This design was run with modified .lib files in place of the original ASAP7 PDK's. Gate delays, capacitances and power were changed (see the excerpt below), so these are not the results of the original ASAP7. The PDK's .lef, .gds and wire RC files are unchanged.

==> src/rtl/mult_div_unit_pkg.sv <==
// Shared constants for the iterative multiply/divide unit: Funct codes, FSM states
// and the iteration counter width.
package mdu_pkg;

   localparam logic [5:0] FN_MFHI  = 6'h10;
   localparam logic [5:0] FN_MTHI  = 6'h11;
   localparam logic [5:0] FN_MFLO  = 6'h12;
   localparam logic [5:0] FN_MTLO  = 6'h13;
   localparam logic [5:0] FN_MULT  = 6'h18;
   localparam logic [5:0] FN_MULTU = 6'h19;
   localparam logic [5:0] FN_DIV   = 6'h1A;
   localparam logic [5:0] FN_DIVU  = 6'h1B;

   typedef enum logic [1:0] {
      IDLE = 2'd0,
      MUL  = 2'd1,
      DIV  = 2'd2,
      FIX  = 2'd3
   } mdu_state_e;

   function automatic int cnt_width(input int w);
      return $clog2(w) + 1;
   endfunction

endpackage

==> src/rtl/mult_div_unit_if.sv <==
// Issue/result bus between the EX stage and the multiply/divide unit.
interface mdu_if #(
   parameter int WIDTH = 32
);
   logic             Start;
   logic [5:0]       Funct;
   logic [WIDTH-1:0] OpA;
   logic [WIDTH-1:0] OpB;
   logic             Flush;
   logic             Busy;
   logic             Done;
   logic [WIDTH-1:0] ReadData;

   modport master (
      output Start, Funct, OpA, OpB, Flush,
      input  Busy, Done, ReadData
   );

   modport slave (
      input  Start, Funct, OpA, OpB, Flush,
      output Busy, Done, ReadData
   );
endinterface

==> src/rtl/mult_div_unit_step.sv <==
// One radix-2 iteration on unsigned magnitudes: shift-add for multiply,
// restoring shift-subtract for divide.
module mdu_step
   import mdu_pkg::*;
#(
   parameter int WIDTH = 32
) (
   input  logic             div_mode_i,
   input  logic [WIDTH-1:0] hi_i,
   input  logic [WIDTH-1:0] lo_i,
   input  logic [WIDTH-1:0] m_i,
   output logic [WIDTH-1:0] hi_o,
   output logic [WIDTH-1:0] lo_o
);

   logic [WIDTH:0] sum;
   logic [WIDTH:0] shifted;
   logic [WIDTH:0] diff;

   always_comb begin
      sum     = {1'b0, hi_i} + (lo_i[0] ? {1'b0, m_i} : '0);
      shifted = {hi_i, lo_i[WIDTH-1]};
      diff    = shifted - {1'b0, m_i};
      hi_o    = hi_i;
      lo_o    = lo_i;
      if (div_mode_i) begin
         // A partial remainder with bit WIDTH set always exceeds the divisor,
         // so the restore path never needs that bit.
         if (!diff[WIDTH]) begin
            hi_o = diff[WIDTH-1:0];
            lo_o = {lo_i[WIDTH-2:0], 1'b1};
         end else begin
            hi_o = shifted[WIDTH-1:0];
            lo_o = {lo_i[WIDTH-2:0], 1'b0};
         end
      end else begin
         hi_o = sum[WIDTH:1];
         lo_o = {sum[0], lo_i[WIDTH-1:1]};
      end
   end

endmodule

==> src/rtl/mult_div_unit.sv <==
// Iterative MULT/MULTU/DIV/DIVU engine with private HI/LO and MF*/MT* access.
// state | meaning
// IDLE  | accepts MT*/MULT*/DIV*; HI/LO readable
// MUL   | WIDTH shift-add steps on operand magnitudes
// DIV   | WIDTH restoring shift-subtract steps
// FIX   | apply result signs, write HI/LO, pulse Done
module mult_div_unit
   import mdu_pkg::*;
#(
   parameter int WIDTH   = 32,
   parameter bit DIV0_LO = 1'b1
) (
   input  logic  clk,
   input  logic  reset,
   mdu_if.slave  bus
);

   localparam int             CW   = cnt_width(WIDTH);
   localparam logic [CW-1:0]  LAST = CW'(WIDTH - 1);

   mdu_state_e       state_q, state_d;
   logic [CW-1:0]    cnt_q, cnt_d;
   logic [WIDTH-1:0] acc_hi_q, acc_hi_d;
   logic [WIDTH-1:0] acc_lo_q, acc_lo_d;
   logic [WIDTH-1:0] opb_q, opb_d;
   logic [WIDTH-1:0] hi_q, hi_d;
   logic [WIDTH-1:0] lo_q, lo_d;
   logic             neg_q_q, neg_q_d;
   logic             neg_r_q, neg_r_d;
   logic             div0_q, div0_d;
   logic             is_div_q, is_div_d;
   logic             done_q, done_d;

   logic [WIDTH-1:0] step_hi, step_lo;
   logic             issue, sgn, a_neg, b_neg;
   logic [2*WIDTH-1:0] prod;

   mdu_step #(.WIDTH(WIDTH)) u_step (
      .div_mode_i (state_q == DIV),
      .hi_i       (acc_hi_q),
      .lo_i       (acc_lo_q),
      .m_i        (opb_q),
      .hi_o       (step_hi),
      .lo_o       (step_lo)
   );

   always_ff @(posedge clk or negedge reset) begin
      if (!reset) begin
         state_q  <= IDLE;
         cnt_q    <= '0;
         acc_hi_q <= '0;
         acc_lo_q <= '0;
         opb_q    <= '0;
         hi_q     <= '0;
         lo_q     <= '0;
         neg_q_q  <= 1'b0;
         neg_r_q  <= 1'b0;
         div0_q   <= 1'b0;
         is_div_q <= 1'b0;
         done_q   <= 1'b0;
      end else begin
         state_q  <= state_d;
         cnt_q    <= cnt_d;
         acc_hi_q <= acc_hi_d;
         acc_lo_q <= acc_lo_d;
         opb_q    <= opb_d;
         hi_q     <= hi_d;
         lo_q     <= lo_d;
         neg_q_q  <= neg_q_d;
         neg_r_q  <= neg_r_d;
         div0_q   <= div0_d;
         is_div_q <= is_div_d;
         done_q   <= done_d;
      end
   end

   always_comb begin
      state_d  = state_q;
      cnt_d    = cnt_q;
      acc_hi_d = acc_hi_q;
      acc_lo_d = acc_lo_q;
      opb_d    = opb_q;
      hi_d     = hi_q;
      lo_d     = lo_q;
      neg_q_d  = neg_q_q;
      neg_r_d  = neg_r_q;
      div0_d   = div0_q;
      is_div_d = is_div_q;
      done_d   = 1'b0;
      prod     = {acc_hi_q, acc_lo_q};
      issue    = bus.Start && (state_q == IDLE) && !bus.Flush;
      sgn      = ~bus.Funct[0];
      a_neg    = sgn & bus.OpA[WIDTH-1];
      b_neg    = sgn & bus.OpB[WIDTH-1];

      unique case (state_q)
         IDLE: begin
            if (issue) begin
               case (bus.Funct)
                  FN_MTHI: hi_d = bus.OpA;
                  FN_MTLO: lo_d = bus.OpA;
                  FN_MULT, FN_MULTU, FN_DIV, FN_DIVU: begin
                     acc_hi_d = '0;
                     acc_lo_d = a_neg ? -bus.OpA : bus.OpA;
                     opb_d    = b_neg ? -bus.OpB : bus.OpB;
                     neg_q_d  = a_neg ^ b_neg;
                     neg_r_d  = a_neg;
                     div0_d   = (bus.OpB == '0);
                     is_div_d = bus.Funct[1];
                     cnt_d    = '0;
                     state_d  = bus.Funct[1] ? DIV : MUL;
                  end
                  default: ;
               endcase
            end
         end
         MUL, DIV: begin
            acc_hi_d = step_hi;
            acc_lo_d = step_lo;
            cnt_d    = cnt_q + CW'(1);
            if (cnt_q == LAST) begin
               cnt_d   = '0;
               state_d = FIX;
            end
         end
         FIX: begin
            if (is_div_q) begin
               // Remainder of a divide-by-zero is |OpA|, so sign-fixing restores OpA.
               hi_d = neg_r_q ? -acc_hi_q : acc_hi_q;
               if (div0_q)
                  lo_d = DIV0_LO ? '1 : '0;
               else
                  lo_d = neg_q_q ? -acc_lo_q : acc_lo_q;
            end else begin
               if (neg_q_q)
                  prod = -{acc_hi_q, acc_lo_q};
               hi_d = prod[2*WIDTH-1:WIDTH];
               lo_d = prod[WIDTH-1:0];
            end
            done_d  = 1'b1;
            state_d = IDLE;
         end
         default: state_d = IDLE;
      endcase

      // Abort wins over the completion edge: no write, no Done.
      if (bus.Flush && (state_q != IDLE)) begin
         state_d = IDLE;
         cnt_d   = '0;
         hi_d    = hi_q;
         lo_d    = lo_q;
         done_d  = 1'b0;
      end
   end

   assign bus.Busy     = (state_q != IDLE);
   assign bus.Done     = done_q;
   assign bus.ReadData = bus.Funct[1] ? lo_q : hi_q;

endmodule

==> src/flat_wrapper.sv <==
// flat-port wrapper written by rule: the top's interface ports become plain ports
module mult_div_unit_flat import mdu_pkg::*;
#(
   parameter int WIDTH   = 32,
   parameter bit DIV0_LO = 1'b1
)
  (clk, reset, bus_Start, bus_Funct, bus_OpA, bus_OpB, bus_Flush, bus_Busy, bus_Done, bus_ReadData);
  mdu_if #(.WIDTH(WIDTH)) bus_i ();
  input  logic clk;
  input  logic reset;
  input wire logic [$bits(bus_i.Start)-1:0] bus_Start;
  input wire logic [$bits(bus_i.Funct)-1:0] bus_Funct;
  input wire logic [$bits(bus_i.OpA)-1:0] bus_OpA;
  input wire logic [$bits(bus_i.OpB)-1:0] bus_OpB;
  input wire logic [$bits(bus_i.Flush)-1:0] bus_Flush;
  output wire logic [$bits(bus_i.Busy)-1:0] bus_Busy;
  output wire logic [$bits(bus_i.Done)-1:0] bus_Done;
  output wire logic [$bits(bus_i.ReadData)-1:0] bus_ReadData;
  assign bus_i.Start = bus_Start;
  assign bus_i.Funct = bus_Funct;
  assign bus_i.OpA = bus_OpA;
  assign bus_i.OpB = bus_OpB;
  assign bus_i.Flush = bus_Flush;
  assign bus_Busy = bus_i.Busy;
  assign bus_Done = bus_i.Done;
  assign bus_ReadData = bus_i.ReadData;
  mult_div_unit #(.WIDTH(WIDTH), .DIV0_LO(DIV0_LO)) u_core (.clk(clk), .reset(reset), .bus(bus_i));
endmodule
==> config.mk <==
export PLATFORM = asap7
export DESIGN_NAME = mult_div_unit_flat
export DESIGN_NICKNAME = d
export VERILOG_FILES = /design/src/rtl/mult_div_unit_pkg.sv /design/src/rtl/mult_div_unit_if.sv /design/src/rtl/mult_div_unit_step.sv /design/src/rtl/mult_div_unit.sv /design/src/flat_wrapper.sv
export SDC_FILE = /design/constraint.sdc
export NUM_CORES = 1
export LEC_CHECK = 0
export ABC_AREA = 1
export BC_NLDM_LIB_FILES = /design/modified/asap7sc7p5t_AO_RVT_FF_nldm_211120.lib /design/modified/asap7sc7p5t_INVBUF_RVT_FF_nldm_220122.lib /design/modified/asap7sc7p5t_OA_RVT_FF_nldm_211120.lib /design/modified/asap7sc7p5t_SIMPLE_RVT_FF_nldm_211120.lib /design/modified/asap7sc7p5t_SEQ_RVT_FF_nldm_220123.lib
export BUFFER_PORTS_ARGS = -buffer_cell BUFx2_ASAP7_75t_R
export CAP_MARGIN = 20
export CORE_MARGIN = 2
export CORE_UTILIZATION = 63
export CORNER = BC
export CTS_BUF_LIST = BUFx16f_ASAP7_75t_R
export CTS_CLUSTER_SIZE = 8
export DETAILED_ROUTE_END_ITERATION = 10
export GPL_ROUTABILITY_DRIVEN = 1
export HOLD_SLACK_MARGIN = 5.0
export PLACE_DENSITY = 0.81
export SLEW_MARGIN = 5
export SYNTH_ARGS = -nofsm -noshare
export SYNTH_HDL_FRONTEND = slang
export SYNTH_SLANG_ARGS = --single-unit
==> constraint.sdc <==
# times in ps, capacitances in fF
create_clock -name clk -period 245 [get_ports clk]
set_clock_uncertainty 10 [all_clocks]
set_input_delay 36.75 -clock clk [delete_from_list [all_inputs] [get_ports clk]]
set_output_delay 36.75 -clock clk [all_outputs]
set_load 5 [all_outputs]
==> asap7_excerpts/config.mk <==
# Excerpt of asap7/config.mk
# The design's config.mk overrides what is set with ?=.
export DONT_USE_CELLS          = *x1p*_ASAP7* *xp*_ASAP7*
export DONT_USE_CELLS          += SDF* ICG*
export MIN_ROUTING_LAYER       ?= M2
export MIN_CLK_ROUTING_LAYER   ?= M4
export MAX_ROUTING_LAYER       ?= M7
==> asap7_excerpts/tech.lef <==
# Excerpt of asap7/lef/asap7_tech_1x_201209.lef
LAYER M1
  TYPE ROUTING ;
  DIRECTION VERTICAL ;
  PITCH 0.036 ;
  WIDTH 0.018 ;
END M1
LAYER M2
  TYPE ROUTING ;
  DIRECTION HORIZONTAL ;
  WIDTH 0.018 ;
  PITCH 0.045 0.036 ;
END M2
LAYER M3
  TYPE ROUTING ;
  DIRECTION VERTICAL ;
  PITCH 0.036 ;
  WIDTH 0.018 ;
END M3
LAYER M4
  TYPE ROUTING ;
  DIRECTION HORIZONTAL ;
  PITCH 0.048 ;
  WIDTH 0.024 ;
END M4
LAYER M5
  TYPE ROUTING ;
  DIRECTION VERTICAL ;
  PITCH 0.048 ;
  WIDTH 0.024 ;
END M5
LAYER M6
  TYPE ROUTING ;
  DIRECTION HORIZONTAL ;
  PITCH 0.064 ;
  WIDTH 0.032 ;
END M6
LAYER M7
  TYPE ROUTING ;
  DIRECTION VERTICAL ;
  PITCH 0.064 ;
  WIDTH 0.032 ;
  TYPE ROUTING ;
  DIRECTION VERTICAL ;
END M7
# Excerpt of asap7/lef/asap7sc7p5t_28_R_1x_220121a.lef
SITE asap7sc7p5t
  CLASS CORE ;
  SIZE 0.054 BY 0.270 ;
END asap7sc7p5t
==> asap7_excerpts/setRC.tcl <==
# Excerpt of asap7/setRC.tcl
# Resistance in kohm and capacitance in fF, per um of wire. Final timing uses extracted values instead.
set_layer_rc -layer M2 -resistance 4.62311E-02 -capacitance 1.84542E-01
set_layer_rc -layer M3 -resistance 3.63251E-02 -capacitance 1.53955E-01
set_layer_rc -layer M4 -resistance 2.03083E-02 -capacitance 1.89434E-01
set_layer_rc -layer M5 -resistance 1.93005E-02 -capacitance 1.71593E-01
set_layer_rc -layer M6 -resistance 1.18619E-02 -capacitance 1.76146E-01
set_layer_rc -layer M7 -resistance 1.25311E-02 -capacitance 1.47030E-01
set_wire_rc -signal -resistance 3.23151E-02 -capacitance 1.73323E-01
set_wire_rc -clock -resistance 5.13971E-02 -capacitance 1.44549E-01
==> asap7_excerpts/modified/cells.lib <==
/* modified .lib (not the original values) */
/* An excerpt, not the whole library; the values are the modified ones that the flow read. Cells:
   for some kinds of gate, the type with the most total area after synthesis of the first run. It
   also covers part of the worst setup path after layout of the first run. Some of that path's arcs
   have their delay table, with only the index points near the path's slews and loads. Where several
   tables fit an arc's edges, the slowest sets its delay; tables that set no delay on this path are
   left out. Further tables are examples, with their first few index points only. All files have the
   units and conditions of the first. Other cells, attributes and tables are omitted. */
/* /design/modified/asap7sc7p5t_AO_RVT_FF_nldm_211120.lib (modified) */
library (asap7sc7p5t_AO_RVT_FF_nldm_211120) {
  delay_model : table_lookup;
  capacitive_load_unit (1,ff);
  leakage_power_unit : "1pW";
  time_unit : "1ps";
  voltage_unit : "1V";
  nom_voltage : 0.77;
  lu_table_template (delay_template_7x7_x1) {
    variable_1 : input_net_transition;
    variable_2 : total_output_net_capacitance;
  }
  cell (AO21x1_ASAP7_75t_R) {
    area : 0.08748;
    leakage_power () {
      value : 173.052;
    }
    pin (Y) {
      direction : output;
      function : "(A1 * A2) + (B)";
      timing () {
        related_pin : "A1";
        timing_sense : positive_unate;
        timing_type : combinational;
        cell_rise (delay_template_7x7_x1) {
          index_1 ("5, 10");
          index_2 ("0.72, 1.44, 2.88");
          values ( \
            "11.5672, 13.7011, 17.5232", \
            "12.3908, 14.5282, 18.3452" \
          );
        }
      }
    }
    pin (A1) {
      direction : input;
      capacitance : 0.496006;
    }
    pin (A2) {
      direction : input;
      capacitance : 0.507338;
    }
    pin (B) {
      direction : input;
      capacitance : 0.50757;
    }
  }
}
/* /design/modified/asap7sc7p5t_INVBUF_RVT_FF_nldm_220122.lib (modified) */
library (asap7sc7p5t_INVBUF_RVT_FF_nldm_211120) {
  lu_table_template (delay_template_7x7_x1) {
    variable_1 : input_net_transition;
    variable_2 : total_output_net_capacitance;
  }
  cell (BUFx2_ASAP7_75t_R) {
    area : 0.0729;
    leakage_power () {
      value : 131.338;
    }
    pin (Y) {
      direction : output;
      function : "A";
    }
    pin (A) {
      direction : input;
      capacitance : 0.490486;
    }
  }
  cell (BUFx4f_ASAP7_75t_R) {
    area : 0.11664;
    pin (Y) {
      direction : output;
      function : "A";
      timing () {
        related_pin : "A";
        timing_sense : positive_unate;
        timing_type : combinational;
        cell_rise (delay_template_7x7_x1) {
          index_1 ("5, 10, 20");
          index_2 ("23.04, 46.08, 92.16");
          values ( \
            "18.6061, 29.3779, 50.8546", \
            "19.6708, 30.4461, 51.9277", \
            "21.4896, 32.2813, 53.7631" \
          );
        }
      }
    }
    pin (A) {
      direction : input;
      capacitance : 0.926457;
    }
  }
  cell (INVx1_ASAP7_75t_R) {
    area : 0.04374;
    leakage_power () {
      value : 75.6696;
    }
    pin (Y) {
      direction : output;
      function : "!A";
      timing () {
        related_pin : "A";
        timing_sense : negative_unate;
        timing_type : combinational;
        cell_rise (delay_template_7x7_x1) {
          index_1 ("5, 10");
          index_2 ("1.44, 2.88, 5.76");
          values ( \
            "4.47649, 6.89132, 11.6542", \
            "5.52662, 7.93057, 12.7183" \
          );
        }
      }
    }
    pin (A) {
      direction : input;
      capacitance : 0.711065;
    }
  }
}
/* /design/modified/asap7sc7p5t_OA_RVT_FF_nldm_211120.lib (modified) */
library (asap7sc7p5t_OA_RVT_FF_nldm_211120) {
  lu_table_template (delay_template_7x7_x1) {
    variable_1 : input_net_transition;
    variable_2 : total_output_net_capacitance;
  }
  power_lut_template (power_template_7x7_x1) {
    variable_1 : input_transition_time;
    variable_2 : total_output_net_capacitance;
  }
  cell (OAI21x1_ASAP7_75t_R) {
    area : 0.11664;
    leakage_power () {
      value : 152.014;
    }
    pin (Y) {
      direction : output;
      function : "(!A1 * !A2) + (!B)";
      timing () {
        related_pin : "B";
        timing_sense : negative_unate;
        timing_type : combinational;
        when : "(!A1 * A2)";
        cell_fall (delay_template_7x7_x1) {
          index_1 ("20, 40, 80");
          index_2 ("0.72, 1.44");
          values ( \
            "5.89866, 7.16073", \
            "7.38417, 9.03184", \
            "9.26944, 11.3279" \
          );
        }
      }
      internal_power () {
        related_pin : "B";
        when : "(!A1 * A2)";
        rise_power (power_template_7x7_x1) {
          index_1 ("5, 10");
          index_2 ("0.72, 1.44, 2.88");
          values ( \
            "0.327282, 0.33361, 0.342412", \
            "0.3197, 0.323518, 0.331587" \
          );
        }
      }
    }
    pin (A1) {
      direction : input;
      capacitance : 1.2516;
    }
    pin (A2) {
      direction : input;
      capacitance : 1.08971;
    }
    pin (B) {
      direction : input;
      capacitance : 1.39268;
    }
  }
}
/* /design/modified/asap7sc7p5t_SIMPLE_RVT_FF_nldm_211120.lib (modified) */
library (asap7sc7p5t_SIMPLE_RVT_FF_nldm_250407) {
  lu_table_template (delay_template_7x7) {
    variable_1 : input_net_transition;
    variable_2 : total_output_net_capacitance;
  }
  power_lut_template (power_template_7x7) {
    variable_1 : input_transition_time;
    variable_2 : total_output_net_capacitance;
  }
  cell (AND2x2_ASAP7_75t_R) {
    area : 0.08748;
    cell_leakage_power : 182.779;
    leakage_power () {
      value : 182.779;
    }
    pin (Y) {
      direction : output;
      function : "(A * B)";
      timing () {
        related_pin : "A";
        timing_sense : positive_unate;
        timing_type : combinational;
        cell_fall (delay_template_7x7) {
          index_1 ("5, 10");
          index_2 ("2.88, 5.76");
          values ( \
            "9.37481, 11.4842", \
            "10.3104, 12.4222" \
          );
        }
      }
      internal_power () {
        related_pin : "B";
        rise_power (power_template_7x7) {
          index_1 ("5, 10");
          index_2 ("1.44, 2.88, 5.76");
          values ( \
            "0.45043, 0.465471, 0.479949", \
            "0.443619, 0.456766, 0.472709" \
          );
        }
      }
    }
    pin (A) {
      direction : input;
      capacitance : 0.531595;
    }
    pin (B) {
      direction : input;
      capacitance : 0.54239;
    }
  }
  cell (FAx1_ASAP7_75t_R) {
    area : 0.20412;
    cell_leakage_power : 248.685;
    leakage_power () {
      value : 248.685;
    }
    pin (CON) {
      direction : output;
      function : "(!A * !B) + (!A * !CI) + (!B * !CI)";
      timing () {
        related_pin : "A";
        timing_sense : negative_unate;
        timing_type : combinational;
        when : "(B * !CI)";
        cell_rise (delay_template_7x7) {
          index_1 ("5, 10");
          index_2 ("0.72, 1.44, 2.88");
          values ( \
            "11.0964, 14.0825, 19.9891", \
            "12.1663, 15.1625, 21.0866" \
          );
        }
      }
    }
    pin (SN) {
      direction : output;
      function : "(A * B * !CI) + (A * !B * CI) + (!A * B * CI) + (!A * !B * !CI)";
    }
    pin (A) {
      direction : input;
      capacitance : 1.63462;
    }
    pin (B) {
      direction : input;
      capacitance : 1.79358;
    }
    pin (CI) {
      direction : input;
      capacitance : 1.32103;
    }
  }
  cell (NAND2x1_ASAP7_75t_R) {
    area : 0.08748;
    cell_leakage_power : 120.488;
    leakage_power () {
      value : 120.488;
    }
    pin (Y) {
      direction : output;
      function : "(!A) + (!B)";
      timing () {
        related_pin : "B";
        timing_sense : negative_unate;
        timing_type : combinational;
        cell_fall (delay_template_7x7) {
          index_1 ("10, 20");
          index_2 ("0.72, 1.44");
          values ( \
            "4.47451, 5.79373", \
            "5.41906, 7.17024" \
          );
        }
      }
    }
    pin (A) {
      direction : input;
      capacitance : 1.15451;
    }
    pin (B) {
      direction : input;
      capacitance : 1.15619;
    }
  }
  cell (NOR2x1_ASAP7_75t_R) {
    area : 0.08748;
    cell_leakage_power : 117.893;
    leakage_power () {
      value : 117.893;
    }
    pin (Y) {
      direction : output;
      function : "(!A * !B)";
      timing () {
        related_pin : "A";
        timing_sense : negative_unate;
        timing_type : combinational;
        cell_rise (delay_template_7x7) {
          index_1 ("5, 10, 20");
          index_2 ("0.72, 1.44");
          values ( \
            "5.97205, 7.63477", \
            "7.04476, 8.76055", \
            "8.42676, 10.4725" \
          );
        }
      }
    }
    pin (A) {
      direction : input;
      capacitance : 1.02407;
    }
    pin (B) {
      direction : input;
      capacitance : 1.03794;
    }
  }
  cell (OR4x1_ASAP7_75t_R) {
    area : 0.10206;
    cell_leakage_power : 128.385;
    leakage_power () {
      value : 128.385;
    }
    pin (Y) {
      direction : output;
      function : "(A) + (B) + (C) + (D)";
      timing () {
        related_pin : "A";
        timing_sense : positive_unate;
        timing_type : combinational;
        cell_rise (delay_template_7x7) {
          index_1 ("5, 10, 20");
          index_2 ("0.72, 1.44, 2.88");
          values ( \
            "5.33662, 6.43849, 8.50496", \
            "6.09913, 7.20233, 9.27484", \
            "7.15023, 8.27542, 10.3656" \
          );
        }
      }
    }
    pin (A) {
      direction : input;
      capacitance : 0.525544;
    }
    pin (B) {
      direction : input;
      capacitance : 0.490916;
    }
    pin (C) {
      direction : input;
      capacitance : 0.489867;
    }
    pin (D) {
      direction : input;
      capacitance : 0.504354;
    }
  }
  cell (TIEHIx1_ASAP7_75t_R) {
    area : 0.04374;
    cell_leakage_power : 1.28862;
    leakage_power () {
      value : 1.28862;
    }
    pin (H) {
      direction : output;
      function : "1";
    }
  }
  cell (XOR2x2_ASAP7_75t_R) {
    area : 0.16038;
    cell_leakage_power : 361.179;
    leakage_power () {
      value : 361.179;
    }
    pin (Y) {
      direction : output;
      function : "(A * !B) + (!A * B)";
      timing () {
        related_pin : "A";
        timing_sense : non_unate;
        timing_type : combinational;
        cell_rise (delay_template_7x7) {
          index_1 ("10, 20");
          index_2 ("2.88, 5.76");
          values ( \
            "19.039, 22.1238", \
            "20.8297, 23.9164" \
          );
        }
      }
    }
    pin (A) {
      direction : input;
      capacitance : 1.11533;
    }
    pin (B) {
      direction : input;
      capacitance : 1.21155;
    }
  }
}
/* /design/modified/asap7sc7p5t_SEQ_RVT_FF_nldm_220123.lib (modified) */
library (asap7sc7p5t_SEQ_RVT_FF_nldm_220123) {
  lu_table_template (delay_template_7x7) {
    variable_1 : input_net_transition;
    variable_2 : total_output_net_capacitance;
  }
  power_lut_template (passive_power_template_7x1) {
    variable_1 : input_transition_time;
  }
  cell (DFFASRHQNx1_ASAP7_75t_R) {
    area : 0.37908;
    leakage_power () {
      value : 280.286;
    }
    pin (QN) {
      direction : output;
      function : "IQN";
      timing () {
        related_pin : "CLK";
        timing_sense : non_unate;
        timing_type : rising_edge;
        cell_rise (delay_template_7x7) {
          index_1 ("5, 10, 20");
          index_2 ("1.44, 2.88");
          values ( \
            "35.2139, 40.2857", \
            "36.5409, 41.6151", \
            "38.897, 43.9708" \
          );
        }
      }
    }
    pin (CLK) {
      direction : input;
      capacitance : 0.402522;
      internal_power () {
        when : "(!D * !RESETN * !SETN * !QN)";
        rise_power (passive_power_template_7x1) {
          index_1 ("5, 10");
          values ( \
            "0.38133, 0.375812" \
          );
        }
      }
    }
    pin (D) {
      direction : input;
      capacitance : 0.498743;
    }
    pin (RESETN) {
      direction : input;
      capacitance : 0.642327;
    }
    pin (SETN) {
      direction : input;
      capacitance : 0.931568;
    }
    ff (IQN,IQNN) {
      clear : "!SETN";
      clocked_on : "CLK";
      next_state : "!D";
      preset : "!RESETN";
    }
  }
}
The following results are with the modified .lib, not the original.
Word level (Yosys, flattened, before mapping)
Index checks and enable logic that the tools add are counted.
W data, S select, Z words.
{"block": "totals", "word_cells": 99, "ff_bits": 173}
{"block": "classes", "addsub": 8, "reduce_logical": 18, "bitwise": 5, "eq_ne": 17, "n_mux": 39}
{"operator": "$mux W32", "count": 20}
{"operator": "$pmux W32 S2", "count": 4}
{"operator": "$neg A32 Y32", "count": 4}
{"operator": "$mux W64", "count": 1}
{"operator": "$neg A64 Y64", "count": 1}
{"operator": "$eq A6 B5 Y1 const B", "count": 7}
{"operator": "$add A32 B33 Y33", "count": 1}
{"operator": "$sub A33 B32 Y33", "count": 1}
{"operator": "$logic_not A32 Y1", "count": 1}
{"operator": "$mux W6", "count": 4}
{"operator": "$pmux W6 S2", "count": 1}
{"operator": "$reduce_and A3 Y1", "count": 4}
{"operator": "$mux W2", "count": 5}
{"operator": "$reduce_and A4 Y1", "count": 2}
{"operator": "$add A6 B1 Y6 const B", "count": 1}
{"operator": "$ne A2 B2 Y1 const B", "count": 3}
{"operator": "$pmux W2 S3", "count": 1}
{"operator": "$reduce_bool A2 Y1", "count": 3}
{"operator": "$eq A2 B2 Y1 const B", "count": 2}
{"operator": "$reduce_or A4 Y1", "count": 1}
{"operator": "$logic_and A1 B1 Y1", "count": 3}
{"operator": "$mux W1", "count": 3}
{"operator": "$ne A3 B1 Y1 const B", "count": 1}
{"operator": "$ne A3 B2 Y1 const B", "count": 1}
{"operator": "other kinds (10)", "count": 12}

Logic depth before layout (Yosys ltp)
Gate-level depths: netlist of the first run.
{"block": "depth", "depth_word": 6, "depth_mapped": 17, "depth_no_buf": 17}

By module
A second synthesis of the first run with hierarchy kept.
{"block": "hier_totals", "hier_cells": 2941, "area_unflattened_um2": 324.405}
{"mod": "mult_div_unit", "cells_each": 1784, "instances": 1, "area_per_inst_um2": 215.697, "seq_area_each_um2": 65.581}
{"mod": "mdu_step", "cells_each": 1157, "instances": 1, "area_per_inst_um2": 108.708, "seq_area_each_um2": 0.000}

Least setup slack after synthesis of the first run
OpenSTA, ideal clock, no wires.
{"block": "synth_path", "path_kind": "register to register", "from": "register u_core.acc_lo_q[31]", "to": "register u_core.acc_hi_q[10]", "required_time_ps": 222.3, "path_buffers": 2, "period_less_slack_ps": 211.0, "stages_incl_launch_ff": 17, "path_slack_ps": 34.0, "t_arrival_ps": 188.3, "cell_sequence": "DFFASRHQNx1 -> NAND2x1 -> INVx1 -> FAx1 -> OAI21x1 -> INVx1 -> OAI21x1 -> OAI21x1 -> NAND2x1 -> AND2x2 -> OAI21x1 -> XOR2x2 -> BUFx6f -> BUFx12f -> NAND2x1 -> AND2x2 -> OAI21x1"}
{"block": "synth_via", "elab_chain_cells": 4}
{"element": "from (decl)", "line_no": "mult_div_unit.sv:24", "rtl": "logic [WIDTH-1:0] acc_lo_q, acc_lo_d;"}
{"element": "from (signal assigned)", "line_no": "mult_div_unit.sv:65", "rtl": "acc_lo_q <= acc_lo_d;"}
{"element": "$sub A33 B32 Y33", "line_no": "mult_div_unit_step.sv:23", "rtl": "diff = shifted - {1'b0, m_i};"}
{"element": "$mux W32", "line_no": "mult_div_unit_step.sv:29", "rtl": "if (!diff[WIDTH]) begin"}
{"element": "$mux W32", "line_no": "mult_div_unit_step.sv:26", "rtl": "if (div_mode_i) begin"}
{"element": "$pmux W32 S2", "line_no": "mult_div_unit.sv:96", "rtl": "unique case (state_q)"}
{"element": "to (signal assigned)", "line_no": "mult_div_unit.sv:64", "rtl": "acc_hi_q <= acc_hi_d;"}
{"element": "to (decl)", "line_no": "mult_div_unit.sv:23", "rtl": "logic [WIDTH-1:0] acc_hi_q, acc_hi_d;"}
Every way passes these cells.
A chain may end at the register's enable or synchronous reset.

Worst setup path in the final report of the first run
{"block": "layout_path", "from": "register u_core.opb_q[0]", "to": "register u_core.acc_hi_q[30]"}
{"block": "layout_via", "elab_chain_cells": 4, "elab_cells_between_ends": 6}
{"element": "from (decl)", "line_no": "mult_div_unit.sv:25", "rtl": "logic [WIDTH-1:0] opb_q, opb_d;"}
{"element": "from (signal assigned)", "line_no": "mult_div_unit.sv:66", "rtl": "opb_q <= opb_d;"}
{"element": "$mux W32 / $sub A33 B32 Y33 (equally long branches)", "line_no": "mult_div_unit_step.sv:21, mult_div_unit_step.sv:23"}
{"element": "$add A32 B33 Y33 / $mux W32 (equally long branches)", "line_no": "mult_div_unit_step.sv:21, mult_div_unit_step.sv:29"}
{"element": "$mux W32 (*)", "line_no": "mult_div_unit_step.sv:26"}
{"element": "$pmux W32 S2 (*)", "line_no": "mult_div_unit.sv:96"}
Every way passes the cells marked *; elsewhere a longest branch is shown, timed or not.

Cells and area after synthesis of the first run, for the excerpt's cell types
{"cell_type": "DFFASRHQNx1", "count": 173, "total_area_um2": 65.581}
{"cell_type": "OAI21x1", "count": 436, "total_area_um2": 50.855}
{"cell_type": "AND2x2", "count": 333, "total_area_um2": 29.131}
{"cell_type": "NAND2x1", "count": 286, "total_area_um2": 25.019}
{"cell_type": "INVx1", "count": 433, "total_area_um2": 18.939}
{"cell_type": "AO21x1", "count": 137, "total_area_um2": 11.985}
{"cell_type": "XOR2x2", "count": 74, "total_area_um2": 11.868}
{"cell_type": "BUFx2", "count": 114, "total_area_um2": 8.311}
{"cell_type": "NOR2x1", "count": 78, "total_area_um2": 6.823}
{"cell_type": "OR4x1", "count": 44, "total_area_um2": 4.491}
{"cell_type": "FAx1", "count": 2, "total_area_um2": 0.408}
{"cell_type": "BUFx4f", "count": 2, "total_area_um2": 0.233}
{"cell_type": "TIEHIx1", "count": 1, "total_area_um2": 0.044}
{"cell_type": "types not in the excerpt (27)", "count": 607, "total_area_um2": 69.488}
{"cell_type": "all cells", "count": 2720, "total_area_um2": 303.177}

Slew, load and delay along the final worst setup path of the first run
With extracted wires. A load is pins plus wire; the timer also models wire resistance, so a delay can differ from the table's value at that load.
{"block": "layout_launch", "path_kind": "register to register", "launch_clk_at_ps": 36.8}
{"cell_type": "DFFASRHQNx1", "pins": "CLK->QN", "edges": "rise->rise", "input_wire_delay_ps": 0.0, "in_slew_ps": 6.6, "fanout": 3, "load_cap_fF": 2.54, "cell_delay_ps": 39.4}
{"cell_type": "INVx1", "pins": "A->Y", "edges": "rise->fall", "input_wire_delay_ps": 0.2, "in_slew_ps": 22.2, "fanout": 3, "load_cap_fF": 3.02, "cell_delay_ps": 9.5}
{"cell_type": "NAND2x1", "pins": "B->Y", "edges": "fall->rise", "input_wire_delay_ps": 0.1, "in_slew_ps": 12.5, "fanout": 2, "load_cap_fF": 1.54, "cell_delay_ps": 7.8}
{"cell_type": "INVx1", "pins": "A->Y", "edges": "rise->fall", "input_wire_delay_ps": 0.1, "in_slew_ps": 11.9, "fanout": 1, "load_cap_fF": 1.80, "cell_delay_ps": 5.8}
{"cell_type": "FAx1", "pins": "A->CON", "edges": "fall->rise", "input_wire_delay_ps": 0.1, "in_slew_ps": 7.6, "fanout": 2, "load_cap_fF": 2.58, "cell_delay_ps": 19.2}
{"cell_type": "OAI21x1", "pins": "B->Y", "edges": "rise->fall", "input_wire_delay_ps": 0.4, "in_slew_ps": 36.0, "fanout": 1, "load_cap_fF": 0.86, "cell_delay_ps": 7.4}
{"cell_type": "INVx1", "pins": "A->Y", "edges": "fall->rise", "input_wire_delay_ps": 0.1, "in_slew_ps": 8.6, "fanout": 2, "load_cap_fF": 2.46, "cell_delay_ps": 6.9}
{"cell_type": "OAI21x1", "pins": "A2->Y", "edges": "rise->fall", "input_wire_delay_ps": 0.2, "in_slew_ps": 10.8, "fanout": 3, "load_cap_fF": 3.83, "cell_delay_ps": 8.1}
{"cell_type": "OAI21x1", "pins": "A1->Y", "edges": "fall->rise", "input_wire_delay_ps": 0.6, "in_slew_ps": 13.7, "fanout": 3, "load_cap_fF": 3.83, "cell_delay_ps": 11.0}
{"cell_type": "NAND2x1", "pins": "B->Y", "edges": "rise->fall", "input_wire_delay_ps": 0.5, "in_slew_ps": 17.6, "fanout": 1, "load_cap_fF": 0.57, "cell_delay_ps": 4.8}
{"cell_type": "AND2x2", "pins": "A->Y", "edges": "fall->fall", "input_wire_delay_ps": 0.0, "in_slew_ps": 5.9, "fanout": 3, "load_cap_fF": 4.28, "cell_delay_ps": 10.2}
{"cell_type": "OAI21x1", "pins": "A2->Y", "edges": "fall->rise", "input_wire_delay_ps": 0.8, "in_slew_ps": 8.7, "fanout": 3, "load_cap_fF": 3.62, "cell_delay_ps": 9.5}
{"cell_type": "XOR2x2", "pins": "A->Y", "edges": "rise->rise", "input_wire_delay_ps": 0.7, "in_slew_ps": 16.7, "fanout": 5, "load_cap_fF": 4.61, "cell_delay_ps": 22.0}
{"cell_type": "BUFx4f", "pins": "A->Y", "edges": "rise->rise", "input_wire_delay_ps": 0.1, "in_slew_ps": 13.1, "fanout": 26, "load_cap_fF": 24.77, "cell_delay_ps": 18.0}
{"cell_type": "OAI21x1", "pins": "A2->Y", "edges": "rise->fall", "input_wire_delay_ps": 6.4, "in_slew_ps": 36.3, "fanout": 1, "load_cap_fF": 1.27, "cell_delay_ps": 7.0}
{"cell_type": "OAI21x1", "pins": "A2->Y", "edges": "fall->rise", "input_wire_delay_ps": 0.1, "in_slew_ps": 16.1, "fanout": 1, "load_cap_fF": 0.89, "cell_delay_ps": 6.3}
{"cell_type": "INVx1", "pins": "A->Y", "edges": "rise->fall", "input_wire_delay_ps": 0.1, "in_slew_ps": 7.6, "fanout": 1, "load_cap_fF": 1.25, "cell_delay_ps": 4.2}
{"cell_type": "OAI21x1", "pins": "A2->Y", "edges": "fall->rise", "input_wire_delay_ps": 0.1, "in_slew_ps": 5.3, "fanout": 1, "load_cap_fF": 0.65, "cell_delay_ps": 4.6}
{"block": "layout_path_end", "t_arrival_ps": 249.0, "required_time_ps": 256.2, "path_slack_ps": 7.2}

The following results are with the modified .lib, not the original.
==> results of run 1 <==
==> flip-flops by register name, indices dropped and copies added (netlist names) <==
| signal | cells |
|---|---|
| u_core.acc_hi_q | 32 |
| u_core.acc_lo_q | 32 |
| u_core.bus.Done | 1 |
| u_core.cnt_q | 6 |
| u_core.div0_q | 1 |
| u_core.hi_q | 32 |
| u_core.is_div_q | 1 |
| u_core.lo_q | 32 |
| u_core.neg_q_q | 1 |
| u_core.neg_r_q | 1 |
| u_core.opb_q | 32 |
| u_core.state_q | 2 |
==> routing by layer <==
metal / part of all wire, % / GRT usage, % / up-vias
M1: - / - / 9244
M4: 14 / 3.70 / 148
M5: 2.8 / 3.09 / 0
M2: 32 / 30.3 / 13121
M3: 51 / 28.9 / 1900
M7: 0 / 0 / -
M6: 0 / 0 / 0
==> path summary, 6_finish.rpt <==
| check | from | end | cells after the start | slack, ps |
|---|---|---|---|---|
| worst max-delay path | u_core.opb_q[0]$_DFFE_PN0P_ | u_core.acc_hi_q[30]$_DFFE_PN0P_ | 17 | 7 |
| worst min-delay path | bus_OpA[11] | u_core.lo_q[11]$_DFFE_PN0P_ | 4 | 5 |
| worst max register to register | u_core.opb_q[0]$_DFFE_PN0P_ | u_core.acc_hi_q[30]$_DFFE_PN0P_ | 17 | 7 |
| worst min register to register | u_core.lo_q[18]$_DFFE_PN0P_ | u_core.lo_q[18]$_DFFE_PN0P_ | 1 | 23 |
| max in group asynchronous | reset | u_core.opb_q[21]$_DFFE_PN0P_ | 4 | 147 |
| min in group asynchronous | reset | u_core.hi_q[23]$_DFFE_PN0P_ | 3 | 8 |
==> through the flow <==
stage / hold slack (ps) / power, mW / std cells / util (%)
6_report: 4.80 / 13.1 / 3164 / 69.8
5_1_grt: 5.00 / 13.6 / 3164 / 69.8
4_1_cts: 5.05 / 13.0 / 3149 / 69.6
3_5_place_dp: 23.3 / 11.7 / 3104 / 67.8
3_3_place_gp: 23.0 / 11.6 / 3104 / 67.8
2_1_floorplan: 12.0 / 10.5 / 2892 / -
==> layout by cell type, fill, tap and decap left out, drive strengths merged <==
cell	n
AND2	333
AND3	84
AND4	16
AND5	3
AO21	137
AO22	9
AO221	10
AO32	8
AOI21	79
AOI22	29
AOI221	14
BUF	251
DFFASRHQN	173
FA	2
INV	449
NAND2	287
NAND3	7
NOR2	82
OA21	155
OA211	3
OA22	5
OAI21	436
OAI22	9
OR2	23
OR3	33
OR4	44
OR5	16
TIEHI	173
XNOR2	60
XOR2	74
==> synthesized netlist by cell type, types with 2 or more instances <==
master | instances | area share, %
NOR2x2 | 4 | 0.19
INVx2 | 3 | 0.058
AND5x1 | 3 | 0.12
OR5x1 | 16 | 0.62
AO32x1 | 8 | 0.31
AOI221x1 | 14 | 0.94
FAx1 | 2 | 0.13
BUFx2 | 114 | 2.7
XNOR2x2 | 49 | 2.6
OA21x2 | 155 | 5.2
OR4x1 | 44 | 1.5
BUFx3 | 30 | 0.87
AND4x1 | 16 | 0.54
OAI21x1 | 436 | 17
INVx1 | 433 | 6.2
XOR2x2 | 74 | 3.9
OA211x2 | 3 | 0.12
AOI22x1 | 29 | 1.4
NAND2x1 | 286 | 8.3
AO221x1 | 10 | 0.48
XNOR2x1 | 11 | 0.63
AND2x2 | 333 | 9.6
AO21x1 | 137 | 4.0
OR2x2 | 23 | 0.66
NOR2x1 | 78 | 2.3
AO22x1 | 9 | 0.39
OAI22x1 | 9 | 0.43
OR3x1 | 33 | 0.95
BUFx6f | 3 | 0.14
OA22x2 | 5 | 0.24
AND3x1 | 84 | 2.4
BUFx4f | 2 | 0.077
NAND3x1 | 7 | 0.37
DFFASRHQNx1 | 173 | 22
AOI21x1 | 79 | 3.0
==> power by group <==
part | switching, mW | internal, mW | total (mW)
sequential | 0.551 | 2.00 | 2.55
clock | 0.443 | 0.841 | 1.28
combinational | 5.70 | 3.61 | 9.31
==> area by class of cell <==
cell class              count  area [µm²]  area share, %
inverters                 437        19.2           5.82
flip-flops and latches    173        65.6           19.9
tie cells                 173        7.57           2.29
clock inverters            12       0.904          0.274
repair buffers            231        19.1           5.79
well taps                 160        4.67           1.41
multi-input cells        1958         206           62.6
clock buffers              20        6.42           1.95
==> cell families after synthesis <==
logic type	share of synthesized area, %
adder cells (fa/ha/maj)	0.135
AND/OR/NAND/NOR	27.5
AO/OA/AOI/OAI	33.3
flip-flops	21.6
other	0.0144
XOR/XNOR	7.14
buffers and inverters	10.3
==> critical path, cell delays in order (launching register included) <==
cell and delay, ps:
DFFASRHQNx1 39, INVx1 10, NAND2x1 8, INVx1 6, FAx1 19, OAI21x1 7
INVx1 7, OAI21x1 8, OAI21x1 11, NAND2x1 5, AND2x2 10, OAI21x1 10
XOR2x2 22, BUFx4f 18, OAI21x1 7, OAI21x1 6, INVx1 4, OAI21x1 5
==> what timing repair did <==
action / in CTS / in global routing
endpoints found under the setup margin: 0 / 16
endpoints found under the hold margin: 40 / 18
resized for setup: 0 / 1
hold buffers: 13 / 14
setup buffers: 0 / 1
==> flow_summary.toml, run 1 <==
[routing]
firstDrtPassIters = 6
wl_m4_um = 1110
wire_per_inst_um = 2.43
vias_per_cell = 7.72
wl_m3_um = 3940
totalWireLength_um = 7700
final_antenna_net_count = 0
num_vias = 24413
drt_iter0_markers = 452
wl_m2_um = 2430
drc = 0

[timing]
setup_viol = 0
drv_slew = 0
tightest_slew_ps = 193
setup-tns-final_ps = 0
rsz0062_at_grt = "false"
min_period_ps = 238
finalHoldViolations = 0
fin_ws_ps = 7.22
post-route-period-util_pct = 97.1
fmax_ghz = 4.21
relSlewSlack_pct = 39.6

[clock_network]
htreeDepth = 4
clockBufferDepth = 2
clkLatencyLatePin_ps = 40
numCtsBuffers = 17
clock-sinks = 173
cts_root_buf = "BUFx16f"
clk_pin_slew_ps = 8
cts_tree = "built"

[die]
initial_utilization_pct = 64.2
coreArea_um2 = 472
die_w_um = 25.9
rows = 80
die_y_um = 25.9
die_area_um2 = 673
ioPinCount = 108

[place]
port_buffers = 107
place_area_um2 = 320
place.gp.congestion = 0.640
dp_slack_ps = 7.70
dp_hpwl_um = 6330

[global_routing]
grt_pass1_vias = 21911
grt_max_degree = 86
grt_overflow = 0
track_usage_pct = 13.6
grt_pass1_wl_um = 11700

[critical_path]
endpoint_kind = "flip-flop"
critPathLaunchType = "flip-flop"
worstPathRequired_ps = 256
worstSetupPathType = "flip-flop to flip-flop"
crit_fanout = 26
arrival_ps = 249

[outcome]
status = "complete, no violations"

[yosys]
synth_cell_types = 40
yosysWarnings = 1
ys_seq_area_share_pct = 21.6
synth_async_sr_flop_share_pct = 100
synth_cells = 2720
synth.cell_area_um2 = 303
synth_ff_type = "DFFASRHQNx1"
avgSynthCellArea_um2 = 0.111
ys_seq_elements = 173

[pwr]
power_density_nw_per_um2 = 39800
peakVddDrop_mv = 21.2
p_leak_nw = 386

[cells_and_area]
nets = 3067
final_area_um2 = 330
layout-drive-gt1-share_pct = 30.4
diodes = 0
nFillCells = 2482
syn2layout_area_growth_pct = 8.79

[hold_path]
hp-class = "primary input to flip-flop"

[run]
drv_cap = 0
Power figures use the tool's default switching activity.
==> run 2, diff against run 1 <==
Settings changed: CORE_MARGIN 2 to 1.5.
The following results are with the modified .lib, not the original.
==> run 2 against run 1 <==
Effect of this change:
- critical path type unchanged
- register-to-register slack improved by 4 ps
- hold slack improved by 6.6 ps
- design area fell by 0.18%
==> flow_summary.toml, run 2 (synthesis gave the netlist of run 1 again) <==
[clock_network]
cts_root_buf = "BUFx16f"
clkLatencyLatePin_ps = 34
htreeDepth = 4
clk_pin_slew_ps = 7
clock-sinks = 173
cts_tree = "built"
clockBufferDepth = 2
numCtsBuffers = 17

[hold_path]
hp-class = "primary input to flip-flop"
hp-start = "bus_OpA[9]"

[critical_path]
arrival_ps = 243
critPathLaunchType = "flip-flop"
worstSetupPathType = "flip-flop to flip-flop"
cp_common_cell = "OAI21x1"
crit_fanout = 24
endpoint_kind = "flip-flop"
path_cells = "INVx1 > NAND2x1 > INVx1 > FAx1 > BUFx3 > OAI21x1 > INVx1 > OAI21x1 > OAI21x1 > NAND2x1 > AND2x2 > OAI21x1 > XOR2x2 > BUFx6f > OAI21x1 > OAI21x1 > INVx1 > OAI21x1"
slowest_delay_ps = 37
cp-startpoint = "u_core.opb_q[0]$_DFFE_PN0P_"
slowest_stage = "DFFASRHQNx1"
worstPathRequired_ps = 254
reg2reg_from = "u_core.opb_q[0]$_DFFE_PN0P_"

[global_routing]
grt_overflow = 0
grt_max_degree = 86
grt_pass1_wl_um = 11600
grt_pass1_vias = 22148
track_usage_pct = 14.7

[cells_and_area]
syn2layout_area_growth_pct = 8.59
nets = 3061
diodes = 0
layout-drive-gt1-share_pct = 30.2
layout_common_cells = "436 x INVx1, 436 x OAI21x1, 333 x AND2x2"
nFillCells = 2494

[timing]
finalHoldViolations = 0
rsz0062_at_grt = "false"
tightest_slew_ps = 187
drv_slew = 0
setup-tns-final_ps = 0
fmax_ghz = 4.28
relSlewSlack_pct = 41.6
min_period_ps = 233
setup_viol = 0
post-route-period-util_pct = 95.3
fin_hold_ws_ps = 11.4

[place]
port_buffers = 107
dp_hpwl_um = 6270
place.gp.congestion = 0.651

[routing]
drc = 0
vias_per_cell = 7.76
final_antenna_net_count = 0
num_vias = 24509
wire_per_inst_um = 2.40
firstDrtPassIters = 6
totalWireLength_um = 7590
drt_iter0_markers = 376

[die]
die_w_um = 24.9
die_y_um = 24.9
initial_utilization_pct = 64.0
die_area_um2 = 622
rows = 80
coreArea_um2 = 474
ioPinCount = 108

[pwr]
design_power_total_mw = 13.1
p_leak_nw = 385
power_density_nw_per_um2 = 39700
peakVddDrop_mv = 21.8

[run]
drv_cap = 0

[outcome]
status = "complete, no violations"
run 2: changes by cell type in the layout (fill, tap and decap cells not counted), sizes merged:
cell / change
BUF: -7
INV: +1
run 2: cell type report:
class | instances | area, µm² | share of cell area (%)
tie cells | 173 | 7.57 | 2.30
flip-flops and latches | 173 | 65.6 | 19.9
multi-input cells | 1958 | 206 | 62.7
inverters | 437 | 19.2 | 5.83
well taps | 160 | 4.67 | 1.42
clock buffers | 19 | 6.09 | 1.85
clock inverters | 13 | 0.860 | 0.261
repair buffers | 225 | 18.9 | 5.73
run 2: worst paths after layout:
| kind | cells after the start | slack, ps | to |
|---|---|---|---|
| max | 18 | 12 | u_core.acc_hi_q[30]$_DFFE_PN0P_ |
| min in group asynchronous | 3 | 21 | u_core.lo_q[23]$_DFFE_PN0P_ |
| max reg2reg | 18 | 12 | u_core.acc_hi_q[30]$_DFFE_PN0P_ |
| min | 3 | 11 | u_core.acc_lo_q[9]$_DFFE_PN0P_ |
| min reg2reg | 2 | 23 | u_core.cnt_q[5]$_DFFE_PN0P_ |
| max in group asynchronous | 4 | 143 | u_core.acc_hi_q[5]$_DFFE_PN0P_ |
run 2: per-layer routing:
metal / part of all wire (%) / wire, µm / vias to the layer above / track usage (%)
M3: 50 / 3830 / 1843 / 31.2
M2: 32 / 2410 / 13258 / 32.8
M5: 3.5 / 267 / 5 / 3.86
M7: 0 / 0 / - / 0
M4: 14 / 1080 / 170 / 3.92
M6: 0.040 / 3 / 2 / 0
M1: - / - / 9231 / -
run 2: stage by stage:
stage	std cells	cell area, µm²	utilization (%)	setup slack [ps]
6_report	3158	329	69.5	11.6
5_1_grt	3158	329	69.5	2.04
3_3_place_gp	3100	320	67.6	14.2
2_1_floorplan	2892	311	-	34.0
3_5_place_dp	3100	320	67.6	9.30
4_1_cts	3152	329	69.4	7.13
run 2: report_power, final:
group	internal, mW	switching [mW]
Sequential	2.00	0.569
Clock	0.789	0.421
Combinational	3.63	5.66
run 2: worst max-delay path, delay by kind of cell (launching register included):
kind            cells  cell delay, ps
buf+inv             6              53
fa+ha+maj           1              11
xor+xnor            1              25
simple gates        3              24
compound gates      7              49
flops               1              37
run 2: repair_timing:
item | 4_1_cts | 5_1_grt
gates resized for setup | 0 | 0
setup buffers | 0 | 6
endpoints found under the hold margin | 35 | 0
hold buffers | 20 | 0
endpoints found under the setup margin | 0 | 20
